### src/rtl/symscan_pkg.sv
// Shared types and width helpers for the symmetry scanner.
// Latency: n/a (declarations only).
// Backpressure: n/a.
// Contents: FSM state enum, mode encodings, CW/PW width functions.
package symscan_pkg;

   typedef enum logic [1:0] {
      IDLE = 2'd0,
      SCAN = 2'd1,
      DONE = 2'd2
   } symscan_state_t;

   localparam logic MODE_MIRROR = 1'b0;   // bit k must equal bit WIDTH-1-k
   localparam logic MODE_ANTI   = 1'b1;   // bit k must equal ~bit WIDTH-1-k

   // Mismatch count width: must hold 0..WIDTH/2 inclusive.
   function automatic int symscan_cw(input int width);
      return $clog2(width / 2 + 1);
   endfunction

   // Pair index width; at least one bit so a single-pair word still has a port.
   function automatic int symscan_pw(input int width);
      return (width / 2 > 1) ? $clog2(width / 2) : 1;
   endfunction

endpackage

### src/rtl/symscan_lane_cmp.sv
// Compares LANES mirrored bit pairs; returns mismatch popcount and lowest mismatching lane.
// Latency: combinational, zero cycles.
// Backpressure: none (pure function of its inputs).
// Ports: lo_bits/hi_bits = the two bits of each pair, mode = mirror/anti-mirror,
//        mm_cnt = mismatches, mm_first = lowest mismatching lane, mm_vld = any mismatch.
module symscan_lane_cmp
   import symscan_pkg::*;
#(
   parameter  int LANES = 2,
   localparam int NW    = $clog2(LANES + 1),
   localparam int IW    = (LANES > 1) ? $clog2(LANES) : 1
) (
   input  logic [LANES-1:0] lo_bits,
   input  logic [LANES-1:0] hi_bits,
   input  logic             mode,
   output logic [NW-1:0]    mm_cnt,
   output logic [IW-1:0]    mm_first,
   output logic             mm_vld
);

   logic [LANES-1:0] mm_vec;

   always_comb begin
      mm_cnt   = '0;
      mm_first = '0;
      mm_vld   = 1'b0;
      mm_vec   = (mode == MODE_ANTI) ? ~(lo_bits ^ hi_bits) : (lo_bits ^ hi_bits);
      // Walk from the top lane down so the last hit written is the lowest index.
      for (int i = LANES - 1; i >= 0; i--) begin
         if (mm_vec[i]) begin
            mm_cnt   = mm_cnt + NW'(1);
            mm_first = IW'(i);
            mm_vld   = 1'b1;
         end
      end
   end

endmodule

### src/rtl/symmetry_scanner.sv
// Multi-cycle mirrored-pair symmetry checker with saturating result statistics.
// Latency: result valid NPAIR/LANES cycles after the accepting edge; one word in flight.
// Backpressure: result held in DONE until out_ready; in_ready low from accept to handshake.
// Ports: in_valid/in_ready/in_data/in_mode = word input, out_* = per-word result,
//        stat_clr/stat_words/stat_syms = consumed-result counters.
module symmetry_scanner
   import symscan_pkg::*;
#(
   parameter  int WIDTH  = 16,
   parameter  int LANES  = 2,
   parameter  int STAT_W = 16,
   localparam int NPAIR  = WIDTH / 2,
   localparam int CW     = symscan_cw(WIDTH),
   localparam int PW     = symscan_pw(WIDTH),
   localparam int NSTEP  = NPAIR / LANES
) (
   input  logic              clk,
   input  logic              rst,
   input  logic              in_valid,
   output logic              in_ready,
   input  logic [WIDTH-1:0]  in_data,
   input  logic              in_mode,
   output logic              out_valid,
   input  logic              out_ready,
   output logic              out_sym,
   output logic [CW-1:0]     out_mismatch,
   output logic [PW-1:0]     out_first,
   input  logic              stat_clr,
   output logic [STAT_W-1:0] stat_words,
   output logic [STAT_W-1:0] stat_syms
);

   localparam int SW = (NSTEP > 1) ? $clog2(NSTEP) : 1;
   localparam int NW = $clog2(LANES + 1);
   localparam int IW = (LANES > 1) ? $clog2(LANES) : 1;

   symscan_state_t    state_q, state_d;
   logic [WIDTH-1:0]  word_q, word_d;
   logic              mode_q, mode_d;
   logic [SW-1:0]     step_q, step_d;
   logic [CW-1:0]     cnt_q, cnt_d;
   logic [PW-1:0]     first_q, first_d;
   logic              first_vld_q, first_vld_d;
   logic [STAT_W-1:0] stat_words_q, stat_words_d;
   logic [STAT_W-1:0] stat_syms_q, stat_syms_d;

   logic [WIDTH-1:0]  word_rev;
   logic [LANES-1:0]  lo_bits, hi_bits;
   logic [NW-1:0]     lane_cnt;
   logic [IW-1:0]     lane_first;
   logic              lane_vld;
   logic              res_hs;
   int                shamt;

   // Reversing the word once lets both halves of a step be picked by the same shift.
   always_comb begin
      word_rev = '0;
      for (int k = 0; k < WIDTH; k++) begin
         word_rev[k] = word_q[WIDTH-1-k];
      end
      shamt   = int'(step_q) * LANES;
      lo_bits = LANES'(word_q >> shamt);
      hi_bits = LANES'(word_rev >> shamt);
   end

   symscan_lane_cmp #(.LANES(LANES)) u_lane_cmp (
      .lo_bits  (lo_bits),
      .hi_bits  (hi_bits),
      .mode     (mode_q),
      .mm_cnt   (lane_cnt),
      .mm_first (lane_first),
      .mm_vld   (lane_vld)
   );

   always_comb begin
      state_d      = state_q;
      word_d       = word_q;
      mode_d       = mode_q;
      step_d       = step_q;
      cnt_d        = cnt_q;
      first_d      = first_q;
      first_vld_d  = first_vld_q;
      stat_words_d = stat_words_q;
      stat_syms_d  = stat_syms_q;
      res_hs       = (state_q == DONE) && out_ready;

      case (state_q)
         IDLE: begin
            if (in_valid) begin
               word_d      = in_data;
               mode_d      = in_mode;
               step_d      = '0;
               cnt_d       = '0;
               first_d     = '0;
               first_vld_d = 1'b0;
               state_d     = SCAN;
            end
         end
         SCAN: begin
            cnt_d = cnt_q + CW'(lane_cnt);
            if (!first_vld_q && lane_vld) begin
               first_d     = PW'(shamt + int'(lane_first));
               first_vld_d = 1'b1;
            end
            if (step_q == SW'(NSTEP - 1)) begin
               state_d = DONE;
            end else begin
               step_d = step_q + SW'(1);
            end
         end
         DONE: begin
            if (out_ready) begin
               state_d = IDLE;
            end
         end
         default: state_d = IDLE;
      endcase

      // Clear takes priority: a handshake in the same cycle is not counted.
      if (stat_clr) begin
         stat_words_d = '0;
         stat_syms_d  = '0;
      end else if (res_hs) begin
         if (stat_words_q != '1) begin
            stat_words_d = stat_words_q + STAT_W'(1);
         end
         if ((cnt_q == '0) && (stat_syms_q != '1)) begin
            stat_syms_d = stat_syms_q + STAT_W'(1);
         end
      end
   end

   always_ff @(posedge clk) begin
      if (rst) begin
         state_q      <= IDLE;
         word_q       <= '0;
         mode_q       <= MODE_MIRROR;
         step_q       <= '0;
         cnt_q        <= '0;
         first_q      <= '0;
         first_vld_q  <= 1'b0;
         stat_words_q <= '0;
         stat_syms_q  <= '0;
      end else begin
         state_q      <= state_d;
         word_q       <= word_d;
         mode_q       <= mode_d;
         step_q       <= step_d;
         cnt_q        <= cnt_d;
         first_q      <= first_d;
         first_vld_q  <= first_vld_d;
         stat_words_q <= stat_words_d;
         stat_syms_q  <= stat_syms_d;
      end
   end

   // Result fields read as zero outside DONE so partial SCAN sums never leak out.
   assign in_ready     = (state_q == IDLE) && !rst;
   assign out_valid    = (state_q == DONE);
   assign out_sym      = out_valid && (cnt_q == '0);
   assign out_mismatch = out_valid ? cnt_q : '0;
   assign out_first    = out_valid ? first_q : '0;
   assign stat_words   = stat_words_q;
   assign stat_syms    = stat_syms_q;

endmodule

### config.mk
export PLATFORM = ihp-sg13g2
export DESIGN_NAME = symmetry_scanner
export DESIGN_NICKNAME = d
export VERILOG_FILES = /design/src/rtl/symscan_pkg.sv /design/src/rtl/symscan_lane_cmp.sv /design/src/rtl/symmetry_scanner.sv
export SDC_FILE = /design/constraint.sdc
export NUM_CORES = 1
export LEC_CHECK = 0
export BUFFER_PORTS_ARGS = -buffer_cell sg13g2_buf_4
export CAP_MARGIN = 20
export CORE_ASPECT_RATIO = 1.5
export CORE_MARGIN = 24
export CORE_UTILIZATION = 44
export CTS_CLUSTER_DIAMETER = 120
export DETAILED_ROUTE_END_ITERATION = 6
export PLACE_DENSITY = 0.69
export SYNTH_ARGS = -nofsm -noshare
export SYNTH_HDL_FRONTEND = slang
export SYNTH_SLANG_ARGS = --single-unit
### constraint.sdc
create_clock -name clk -period 1.44 [get_ports clk]
set_input_delay 0.144 -clock clk [delete_from_list [all_inputs] [get_ports clk]]
set_output_delay 0.144 -clock clk [all_outputs]
set_load 0.01 [all_outputs]
# == Word-level counts from Yosys, hierarchy flattened ==
# Index checks and enable logic that the tools add are counted.
# totals
output_inout_bits,42
wordCells,70
ff_bits,61
# classes
n_addsub,6
n_mux,23
bitwise,2
n_reduce_logical,18
shifts,2
eq_ne,10
# ops
operator,n
$add 16x1->16 const B,2
$ne 16x16->1 const B,2
$shr 16x3->2,2
$mux 2,7
$mux 3,3
$reduce_and 3->1,3
$mux 4,2
$ne 2x2->1 const B,4
$pmux 4 s2,1
$reduce_and 2->1,4
$mux 1,6
$pmux 2 s3,1
$pmux 3 s2,1
$logic_and 1x1->1,5
$add 2x1->2 const B,2
$add 4x2->4,1
$eq 2x2->1 const B,2
$logic_not 4->1,1
$pmux 2 s2,1
$add 3x1->3,1
$eq 2x1->1 const B,1
$logic_not 1->1,2
$logic_not 2->1,1
$ne 2x1->1 const B,1
other kinds (5),5

# == Longest topological paths before layout ==
# Gate-level depths: netlist of run 1.
# logic_depth
depth_word,9
ltp_mapped,7
mapped_depth_nobuf,6

# == Hierarchy ==
# From an unflattened synthesis of run 1, not the netlist that was laid out.
# unflattened
hier_cells,383
area_unflattened_um2,6161.4
# by_module_without_submodules
mod,area_per_inst_um2,instances,cells_per_inst
symmetry_scanner,6018.0,1,370
symscan_lane_cmp,143.3,1,13

# == Worst setup path before layout of run 1 ==
# Ideal clock, no wire load.
# synth_path
path_type,register to register
start,register step_q[0]
end,register first_q[2]
slack_ps,70
synth_period_minus_slack_ps,1370
required_time_ps,1323
arrival_time_ps,1253
stages_incl_launch_ff,8
cell_sequence,dfrbpq_1 > buf_16 > mux4_1 > xor2_1 > a21oi_2 > o21ai_1 > mux2_1 > and2_1
# synth_between
elab_chain_cells,9
# synth_rtl
element,line,text
start: declaration,symmetry_scanner.sv:40,"logic [SW-1:0] step_q, step_d;"
start signal: assignment,symmetry_scanner.sv:148,step_q <= step_d;
"$shr 16x3->2, on equally long branches","symmetry_scanner.sv:62, symmetry_scanner.sv:63",
$xor 2x2->2,symscan_lane_cmp.sv:27,mm_vec = (mode == MODE_ANTI) ? ~(lo_bits ^ hi_bits) : (lo_bits ^ hi_bits);
$not 2->2,symscan_lane_cmp.sv:27,
$mux 2,symscan_lane_cmp.sv:27,
$mux 1 (2 in a row),symscan_lane_cmp.sv:30,if (mm_vec[i]) begin
$add 3x1->3 or $logic_and 1x1->1 (tied branches),"symmetry_scanner.sv:102, symmetry_scanner.sv:101",
$mux 3 or $ne 2x2->1 (tied branches),-,
$pmux 3 s2 or $reduce_and 3->1 (tied branches),-,
end signal: assignment,symmetry_scanner.sv:150,first_q <= first_d;
end: declaration,symmetry_scanner.sv:42,"logic [PW-1:0] first_q, first_d;"
# Parallel ways exist; a longest one is shown, timed or not. The select of a mux whose other input is x is not followed.
# A chain may end at the register's enable or synchronous reset.

# == Final worst setup path of run 1 ==
# layout_path
start,register step_q[0]
end,register cnt_q[3]
# layout_between
elab_chain_cells,9
# layout_rtl
element,line,text
"$shr 16x3->2, on equally long branches","symmetry_scanner.sv:62, symmetry_scanner.sv:63",
$xor 2x2->2 (*),symscan_lane_cmp.sv:27,
$not 2->2,symscan_lane_cmp.sv:27,
$mux 2 (*),symscan_lane_cmp.sv:27,
$mux 1,symscan_lane_cmp.sv:30,
$add 2x1->2,symscan_lane_cmp.sv:31,mm_cnt = mm_cnt + NW'(1);
$mux 2 (*),symscan_lane_cmp.sv:30,
$add 4x2->4 (*),symmetry_scanner.sv:100,cnt_d = cnt_q + CW'(lane_cnt);
$pmux 4 s2 (*),symmetry_scanner.sv:87,case (state_q)
end signal: assignment,symmetry_scanner.sv:149,cnt_q <= cnt_d;
end: declaration,symmetry_scanner.sv:41,"logic [CW-1:0] cnt_q, cnt_d;"
# Every way passes the cells marked *; elsewhere a longest branch is shown, timed or not.

==> run summary, run 1 <==
WS Path Type -> reg -> reg
Synth Warn # -> 1
Synth-to-layout area growth -> 38.4%
Nature of the critical path startpoint -> register
Pins over their fanout limit -> 1
Commonest non-fill, non-tap cell in the layout -> buf_4
Max Clock Freq -> 698 MHz
Crit path max fanout -> 6
Grt Metal4 use -> 0.00307
Gr ovfl total -> 0
Pwr Density -> 499 nW/um^2
Syn_area_per_cell -> 17.3 um^2
Die Width -> 141 um
1st-pass router iterations -> 4
Initial Util -> 0.453
WL/cell -> 22.3 um
Filler cells -> 673
Max-Cap Viols -> 0
Chip Height -> 188 um
Tot GR Track Use -> 0.0632
Via count -> 2666
TAP cells -> 0
Post-DP HPWL -> 9110 um
Final nets -> 536
Die area -> 26500 um^2
Register area -> 2990 um^2
First-pass GRT wire length -> 18300 um
Status -> finished with violations
Synth Instances -> 332
Seq cells post-synth -> 61
Avg Vias per Cell -> 5.18
Root buffer cell -> buf_4
Worst-case clock buffer depth -> 2
Power Total -> 3.97 mW
Cell Area, Synth -> 5740 um^2
Routed Antenna Nets -> 0
Hold path startpoint -> stat_clr
Worst min path class -> in -> reg
Critical Path AT -> 1.64 ns
Relative slew slack -> 0.900
Num ports -> 64
Peak supply drop -> 5200 uV
Largest net degree at the start of global routing -> 17
Worst R2R Setup Slack -> 0.007 ns
Count of pins over their slew limit -> 0
H-tree depth -> 4
Setup Viol. Count Final -> 0
Vias in the first global route -> 2733
GR Util Metal2 -> 0.169
Most frequent cells in the layout -> 65 x buf_4, 61 x tiehi, 60 x dfrbpq_1
Final core occ -> 0.627
Total CTS buffers -> 17
Unrepaired setup endpoints after global routing -> yes
I/O Buffers -> 63
Multi-input logic area -> 2580 um^2
Area contributors post-synth -> dfrbpq_1 52%, nand2_1 7.0%, xor2_1 4.8%
Final antenna diode count -> 0
Clock Pin Slew Worst Setup and Hold Paths -> 0.03 ns
Antenna violations before repair -> 0
Worst EP required -> 1.65 ns
Critical R2R Launch -> step_q[0]
Failing checks -> fanout limit
CTS tree -> built
Final min period -> 1.43 ns
Synth unique cells -> 32
Final period utilization -> 0.995
CORE AREA -> 12700 um^2
Tightest Pin Transition -> 0.250 ns
Global routing usage on Metal3 -> 0.0893
Cell taking the most area after synthesis -> dfrbpq_1
Final setup margin -> 0.00719 ns
Clock Latency Late Sink -> 0.34 ns
Busiest grt layer -> Metal2
CTS sink cnt -> 61
Fin cells -> 515
Hold path endpoint -> stat_words[3]
Sequential area share after synthesis -> 0.521
Critical Path Sink Type -> register
Fin. Hold Viols -> 0
Initial DRC count -> 207
Final clock skew -> 0.00522 ns
Fraction of layout cells with a size suffix above 1 -> 0.186
Hold Path Cell Cnt -> 3
Site row count -> 36
Top-area cell type share of the netlist area -> 0.521
Pleak -> 341 nW
Placed Instances -> 469
# DRC -> 0
Routability cong. -> 0.532
Reg-to-reg endpoint -> cnt_q[3]
Dpl ws -> -0.0760 ns
Worst reg-to-reg path cell count -> 6
Routed WL -> 11500 um
worst max-delay path by stage:
stage	endpoint	cells after the start	from	slack, ns
floorplan	first_q[2]	7	step_q[0]	0.07
global placement	first_q[2]	6	step_q[0]	0.0006
detailed placement	cnt_q[3]	6	step_q[0]	-0.08
CTS	first_q[2]	6	step_q[0]	0.002
global route	cnt_q[3]	6	step_q[0]	-0.06
finish	cnt_q[3]	6	step_q[0]	0.007
flip-flops by register name, summed over array words and instances, names as in the netlist:
register,cells
cnt_q,4
first_q,3
first_vld_q,1
mode_q,1
stat_syms,16
stat_words,16
state_q,2
step_q,2
word_q,16
cells in the mapped netlist:
library cell / count
mux2_1: 3
nor3_2: 1
nand4_1: 5
or2_1: 2
nor4_1: 4
mux4_1: 4
nor3_1: 9
nand2_1: 55
a21oi_2: 3
nand2b_1: 1
a21oi_1: 26
and3_1: 3
buf_16: 1
and2_1: 16
dfrbpq_1: 61
and4_1: 6
a22oi_1: 5
nor4_2: 3
or3_1: 2
xor2_1: 19
nand3_1: 16
nand3b_1: 1
inv_1: 8
buf_4: 2
xnor2_1: 11
tiehi: 1
nor2_1: 37
buf_1: 11
a221oi_1: 2
o21ai_1: 8
a21o_1: 1
nor2b_1: 5
per-layer routing:
metal | wire, um | vias to the layer above
Metal5 | 0 | -
Metal4 | 362 | 0
Metal3 | 4430 | 51
Metal2 | 6680 | 1123
Metal1 | - | 1492
cell type report:
| class | count | area share |
|---|---|---|
| multi-input combinational | 248 | 0.324 |
| clock buffer | 17 | 0.0493 |
| tie | 61 | 0.0557 |
| sequential | 61 | 0.376 |
| timing repair buffer | 117 | 0.187 |
| clock inverter | 3 | 0.00206 |
| inverter | 8 | 0.00548 |
power breakdown:
part / internal, mW / switching (mW)
Combinational: 0.139 / 0.138
Clock: 0.842 / 0.478
Sequential: 2.34 / 0.0227
per-stage QoR:
stage               setup TNS [ns]  hold slack, ns  cell area, um^2
finish                           0          0.0473             7940
global route                -0.211          0.0243             7940
CTS                              0          0.0354             7850
detailed placement          -0.281           0.294             7140
global placement                 0           0.286             7140
floorplan                        0           0.246             6170
cell families (layout without fill, tap and decap cells):
family / count (synthesis) / in the layout / synth area share
buffers and inverters: 22 / 145 / 0.0345
AO/OA/AOI/OAI: 45 / 45 / 0.0781
flip-flops: 61 / 61 / 0.521
AND/OR/NAND/NOR: 166 / 166 / 0.254
XOR/XNOR: 30 / 30 / 0.0759
other: 1 / 61 / 0.00126
multiplexers: 7 / 7 / 0.0360
repair_timing:
| action | 4_1_cts | 5_1_grt |
|---|---|---|
| hold buffers | 18 | 0 |
| setup endpoints to repair | 6 | 21 |
| setup buffers | 0 | 8 |
| pin swaps | 1 | 9 |
| resized for setup | 1 | 4 |
| hold endpoints to repair | 20 | 0 |
critical path: stages, from the launching register on:
cell and delay, ns:
dfrbpq_2 0.25, mux4_1 0.28, xor2_1 0.16, o21ai_1 0.16
a22oi_1 0.19, or3_1 0.20, a21oi_2 0.07
(Power assumes the default switching activity.)
==> run 2, diff against run 1 <==
--- a/config.mk
+++ b/config.mk
@@ -7,12 +7,12 @@
 export LEC_CHECK = 0
 export BUFFER_PORTS_ARGS = -buffer_cell sg13g2_buf_4
 export CAP_MARGIN = 20
-export CORE_ASPECT_RATIO = 1.5
 export CORE_MARGIN = 24
 export CORE_UTILIZATION = 44
 export CTS_CLUSTER_DIAMETER = 120
 export DETAILED_ROUTE_END_ITERATION = 6
-export PLACE_DENSITY = 0.69
+export PLACE_DENSITY = 0.67
+export SKIP_CTS_REPAIR_TIMING = 1
 export SYNTH_ARGS = -nofsm -noshare
 export SYNTH_HDL_FRONTEND = slang
 export SYNTH_SLANG_ARGS = --single-unit
==> constraint.sdc (replaced) <==
create_clock -name clk -period 1.52 [get_ports clk]
set_input_delay 0.152 -clock clk [delete_from_list [all_inputs] [get_ports clk]]
set_output_delay 0.152 -clock clk [all_outputs]
set_load 0.01 [all_outputs]
==> run summary, run 2 (synthesis results as in run 1) <==
Critical Path Sink Type -> register
Filler cells -> 621 (-7.7%)
Slowest cell on crit path -> mux4_1
Pleak -> 346 nW (+1.4%)
First-pass GRT wire length -> 16300 um (-11%)
Critical path origin -> step_q[0]
Num ports -> 64 (unchanged)
Avg Vias per Cell -> 5.20 (+0.44%)
Peak supply drop -> 5730 uV (+10%)
Failing checks -> fanout limit
H-tree depth -> 4 (unchanged)
Fin. Hold Viols -> 0 (unchanged)
Clock Pin Slew Worst Setup and Hold Paths -> 0.03 ns (about the same)
Dpl ws -> -0.0339 ns (+0.0421 ns)
Routed Antenna Nets -> 0 (unchanged)
Crit-path cells -> mux4_1 > xor2_1 > o21ai_1 > a22oi_1 > or3_1 > a21oi_1
Count of pins over their slew limit -> 0 (unchanged)
Final min period -> 1.45 ns (+0.0217 ns)
Final period utilization -> 0.957 (-0.0381)
Die Width -> 162 um (+15%)
Relative slew slack -> 0.880 (-0.0206)
Final nets -> 522 (-2.6%)
Critical R2R Launch -> step_q[0]
Max-Cap Viols -> 0 (unchanged)
Fin cells -> 501 (-2.7%)
Multi-input logic area -> 2550 um^2 (-1.1%)
Max incr delay on CP -> 0.30 ns (+0.02 ns)
Tightest Pin Transition -> 0.302 ns (+0.0516 ns)
# DRC -> 0 (unchanged)
Worst reg-to-reg path cell count -> 6 (unchanged)
Commonest non-fill, non-tap cell in the layout -> buf_4
Post-DP HPWL -> 8290 um (-9.0%)
Routability cong. -> 0.511 (-3.9%)
Nature of the critical path startpoint -> register
Fraction of layout cells with a size suffix above 1 -> 0.180 (-0.00677)
CORE AREA -> 12500 um^2 (-1.6%)
Worst path bufs/invs -> 0 (unchanged)
Pins over their fanout limit -> 1 (unchanged)
Root buffer cell -> buf_4
CTS tree -> built
Antenna violations before repair -> 0 (unchanged)
Chip Height -> 162 um (-14%)
Final antenna diode count -> 0 (unchanged)
Setup Viol. Count Final -> 0 (unchanged)
Status -> finished with violations
Largest net degree at the start of global routing -> 17 (unchanged)
I/O Buffers -> 63 (unchanged)
Final setup margin -> 0.0655 ns (+0.0583 ns)
Clock Latency Late Sink -> 0.33 ns (about the same)
Gr ovfl total -> 0 (unchanged)
Largest delay share family, worst path -> compound AO/OA/AOI/OAI gates
Setup TNS -> 0 ns (unchanged)
Via count -> 2605 (-2.3%)
Final clock skew -> 0.0104 ns (+0.00517 ns)
Total CTS buffers -> 17 (unchanged)
Crit path max fanout -> 6 (unchanged)
Site row count -> 29 (-19%)
Register area -> 2990 um^2 (unchanged)
CTS sink cnt -> 61 (unchanged)
TAP cells -> 0 (unchanged)
Max Clock Freq -> 688 MHz (-1.5%)
Reg-to-reg endpoint -> cnt_q[3]
Worst min path class -> in -> reg
WL/cell -> 20.9 um (-6.1%)
Pwr Density -> 480 nW/um^2 (-3.9%)
Worst EP required -> 1.72 ns (+0.07 ns)
Routed WL -> 10500 um (-8.7%)
Most frequent cells in the layout -> 64 x buf_4, 61 x tiehi, 60 x dfrbpq_1
Vias in the first global route -> 2646 (-3.2%)
Critical Path AT -> 1.65 ns (about the same)
Initial Util -> 0.460 (+0.00731)
Worst-case clock buffer depth -> 2 (unchanged)
Unrepaired setup endpoints after global routing -> yes
Worst R2R Setup Slack -> 0.07 ns (+0.06 ns)
Stages on worst setup path -> 6 (unchanged)
1st-pass router iterations -> 4 (unchanged)
Fin Hold WS -> 0.00870 ns (-0.0386 ns)
Tot GR Track Use -> 0.0557 (-0.00745)
Initial DRC count -> 123 (-41%)
Die area -> 26300 um^2 (-0.85%)
Synth-to-layout area growth -> 35.5%
Placed Instances -> 465 (-0.85%)
CP Capture Point -> cnt_q[3]
WS Path Type -> reg -> reg
run 2: how the worst min path moves through the flow:
stage               cells past startpoint  slack (ns)          to   startpoint
finish                                  3       0.009   word_q[9]   in_data[9]
global route                            3        0.01   word_q[8]   in_data[8]
CTS                                     2       -0.03  state_q[0]          rst
detailed placement                      2        0.29  word_q[15]   word_q[15]
global placement                        2        0.29   word_q[9]    word_q[9]
floorplan                               2        0.25  word_q[10]  in_data[10]
run 2: layout make-up:
class                      instances  share of cell area
inverter                           8             0.00560
clock buffer                      17              0.0504
multi-input combinational        248               0.328
clock inverter                     3             0.00210
tie                               61              0.0569
timing repair buffer             103               0.173
sequential                        61               0.385
run 2: metal layers:
metal   global-route usage  wire, um  up-vias
Metal2               0.144      6030     1112
Metal3              0.0854      4310       31
Metal4                   0       134        0
Metal1                   -         -     1462
Metal5                   0         0        -
run 2: report_power, final:
part           total (mW)  internal (mW)  switching (mW)
Combinational       0.251          0.123           0.128
Clock                1.24          0.797           0.441
Sequential           2.24           2.22          0.0199
Total                3.73           3.14           0.588
run 2: tightest hold or removal path: stages:
cell	delay (ns)
buf_4	0.06
nand2_1	0.04
a21oi_1	0.05
run 2: stage by stage:
stage / util / total power [mW] / instance area (um^2)
2_1_floorplan: - / 2.41 / 6170
3_3_place_gp: 0.570 / 2.48 / 7110
3_5_place_dp: 0.570 / 2.48 / 7110
4_1_cts: 0.603 / 3.73 / 7520
5_1_grt: 0.624 / 3.85 / 7780
6_report: 0.624 / 3.73 / 7780
==> run 3, diff against run 2 <==
--- a/config.mk
+++ b/config.mk
@@ -8,10 +8,10 @@
 export BUFFER_PORTS_ARGS = -buffer_cell sg13g2_buf_4
 export CAP_MARGIN = 20
 export CORE_MARGIN = 24
-export CORE_UTILIZATION = 44
+export CORE_UTILIZATION = 56
 export CTS_CLUSTER_DIAMETER = 120
 export DETAILED_ROUTE_END_ITERATION = 6
-export PLACE_DENSITY = 0.67
+export PLACE_DENSITY = 0.82
 export SKIP_CTS_REPAIR_TIMING = 1
 export SYNTH_ARGS = -nofsm -noshare
 export SYNTH_HDL_FRONTEND = slang
==> run summary, run 3 (synthesis results as in run 1) <==
Status -> finished with violations
Failing checks -> fanout limit
Chip Height -> 149 um (-8.0%)
Initial DRC count -> 197 (+60%)
Worst EP required -> 1.72 ns (about the same)
Worst reg-to-reg path cell count -> 6 (unchanged)
Root buffer cell -> buf_4
Design Area, Final -> 7830 um^2 (+0.70%)
Count of pins over their slew limit -> 0 (unchanged)
Commonest non-fill, non-tap cell in the layout -> buf_4
Vias in the first global route -> 2771 (+4.7%)
Relative slew slack -> 0.874 (-0.00577)
Hold path startpoint -> in_data[5]
Most frequent cells in the layout -> 64 x buf_4, 61 x tiehi, 60 x dfrbpq_1
Die Width -> 149 um (-8.0%)
Final clock skew -> 0.00265 ns (-0.00774 ns)
DRT Metal2 WL -> 6470 um (+7.2%)
Final nets -> 525 (+0.57%)
Worst-case clock buffer depth -> 2 (unchanged)
TAP cells -> 0 (unchanged)
Nature of the critical path startpoint -> register
Placed cell areas -> 7090 um^2 (-0.33%)
Num ports -> 64 (unchanged)
Fraction of layout cells with a size suffix above 1 -> 0.181 (+0.000915)
Pleak -> 184 nW (-47%)
CTS tree -> built
Worst R2R Setup Slack -> 0.03 ns (-0.04 ns)
Clock Pin Slew Worst Setup and Hold Paths -> 0.03 ns (about the same)
WL/cell -> 22.2 um (+6.3%)
Critical R2R Launch -> step_q[0]
Post-DP HPWL -> 8590 um (+3.6%)
Filler cells -> 420 (-32%)
Power Total -> 3.74 mW (+0.31%)
Tightest Pin Transition -> 0.316 ns (+0.0145 ns)
Slowest cell on crit path -> mux4_1
Tot GR Track Use -> 0.0699 (+0.0142)
Avg Vias per Cell -> 5.38 (+3.5%)
Unrepaired setup endpoints after global routing -> yes
Final setup margin -> 0.0300 ns (-0.0355 ns)
Worst path bufs/invs -> 0 (unchanged)
Metal4 WL post-DR -> 253 um (+89%)
Pwr Density -> 478 nW/um^2 (-0.39%)
Final period utilization -> 0.980 (+0.0233)
Fin cells -> 504 (+0.60%)
First-pass GRT wire length -> 17200 um (+5.6%)
Placed Instances -> 462 (-0.65%)
Routed Antenna Nets -> 0 (unchanged)
Routability cong. -> 0.529 (+3.4%)
Max incr delay on CP -> 0.30 ns (about the same)
Clock Latency Late Sink -> 0.33 ns (about the same)
Final antenna diode count -> 0 (unchanged)
Hold path endpoint -> word_q[5]
Dpl ws -> -0.0577 ns (-0.0238 ns)
Total CTS buffers -> 17 (unchanged)
Setup Viol. Count Final -> 0 (unchanged)
Site row count -> 26 (-10%)
CTS sink cnt -> 61 (unchanged)
Die area -> 22300 um^2 (-15%)
Gr ovfl total -> 0 (unchanged)
Routed WL -> 11200 um (+6.9%)
Crit-path cells -> mux4_1 > xor2_1 > o21ai_1 > a22oi_1 > or3_1 > a21oi_1
WS Path Type -> reg -> reg
Antenna violations before repair -> 0 (unchanged)
Reg-to-reg endpoint -> cnt_q[1]
Fin. Hold Viols -> 0 (unchanged)
Largest delay share family, worst path -> compound AO/OA/AOI/OAI gates
Final core occ -> 0.790 (+0.167)
Pins over their fanout limit -> 1 (unchanged)
Final min period -> 1.49 ns (+0.0355 ns)
Routed wl Metal3 -> 4480 um (+3.9%)
Hold Path Cell Cnt -> 3 (unchanged)
Initial Util -> 0.579 (+0.119)
H-tree depth -> 4 (unchanged)
Largest net degree at the start of global routing -> 17 (unchanged)
Worst min path class -> in -> reg
1st-pass router iterations -> 4 (unchanged)
# DRC -> 0 (unchanged)
Crit path max fanout -> 6 (unchanged)
Critical Path Sink Type -> register
Peak supply drop -> 8020 uV (+40%)
Synth-to-layout area growth -> 36.5%
Max Clock Freq -> 671 MHz (-2.4%)
Critical Path AT -> 1.69 ns (+0.04 ns)
CORE AREA -> 9910 um^2 (-21%)
I/O Buffers -> 63 (unchanged)
Max-Cap Viols -> 0 (unchanged)
Via count -> 2712 (+4.1%)
-- run 3: cell count changes in the layout (fill, tap and decap cells not counted), sizes merged --
cell,before,now
dlygate4sd3,15,17
buf,105,106
-- run 3: worst register-to-register path: stages, from the launching register on --
cell and delay [ns]:
dfrbpq_2 0.26, mux4_1 0.30, xor2_1 0.16, o21ai_1 0.19
a22oi_1 0.21, or3_1 0.17, a21oi_1 0.08
-- run 3: worst max-delay path by stage --
stage / startpoint / to / slack [ns] / cells past startpoint
after floorplan: step_q[0] / first_q[2] / 0.15 / 7
after global placement: step_q[0] / first_q[2] / 0.07 / 6
after detailed placement: step_q[0] / cnt_q[3] / -0.06 / 6
after CTS: step_q[0] / cnt_q[3] / -0.07 / 6
after global routing: step_q[0] / cnt_q[3] / -0.03 / 6
final: step_q[0] / cnt_q[1] / 0.03 / 6
-- run 3: final cells by class --
| cell class | instances | area (um^2) | share of cell area |
|---|---|---|---|
| tie cells | 61 | 443 | 0.0565 |
| clock buffers | 17 | 392 | 0.0500 |
| repair buffers | 106 | 1380 | 0.176 |
| clock inverters | 3 | 16.3 | 0.00209 |
| flip-flops and latches | 61 | 2990 | 0.382 |
| inverters | 8 | 43.5 | 0.00556 |
| multi-input cells | 248 | 2570 | 0.328 |
-- run 3: per-stage QoR --
stage,hold slack (ns),setup TNS [ns]
5_1_grt,0.00362,-0.0832
6_report,0.0144,0
3_3_place_gp,0.294,0
2_1_floorplan,0.254,0
4_1_cts,-0.0371,-0.243
3_5_place_dp,0.290,-0.197
-- run 3: power by group --
| part | switching (mW) | internal [mW] |
|---|---|---|
| combinational | 0.135 | 0.129 |
| sequential | 0.0220 | 2.22 |
| clock | 0.437 | 0.797 |
-- run 3: per-layer routing --
metal,GRT usage,up-vias,part of all wire
Metal1,-,1467,-
Metal2,0.185,1181,0.58
Metal3,0.104,64,0.40
Metal4,0,0,0.023
Metal5,0,-,0
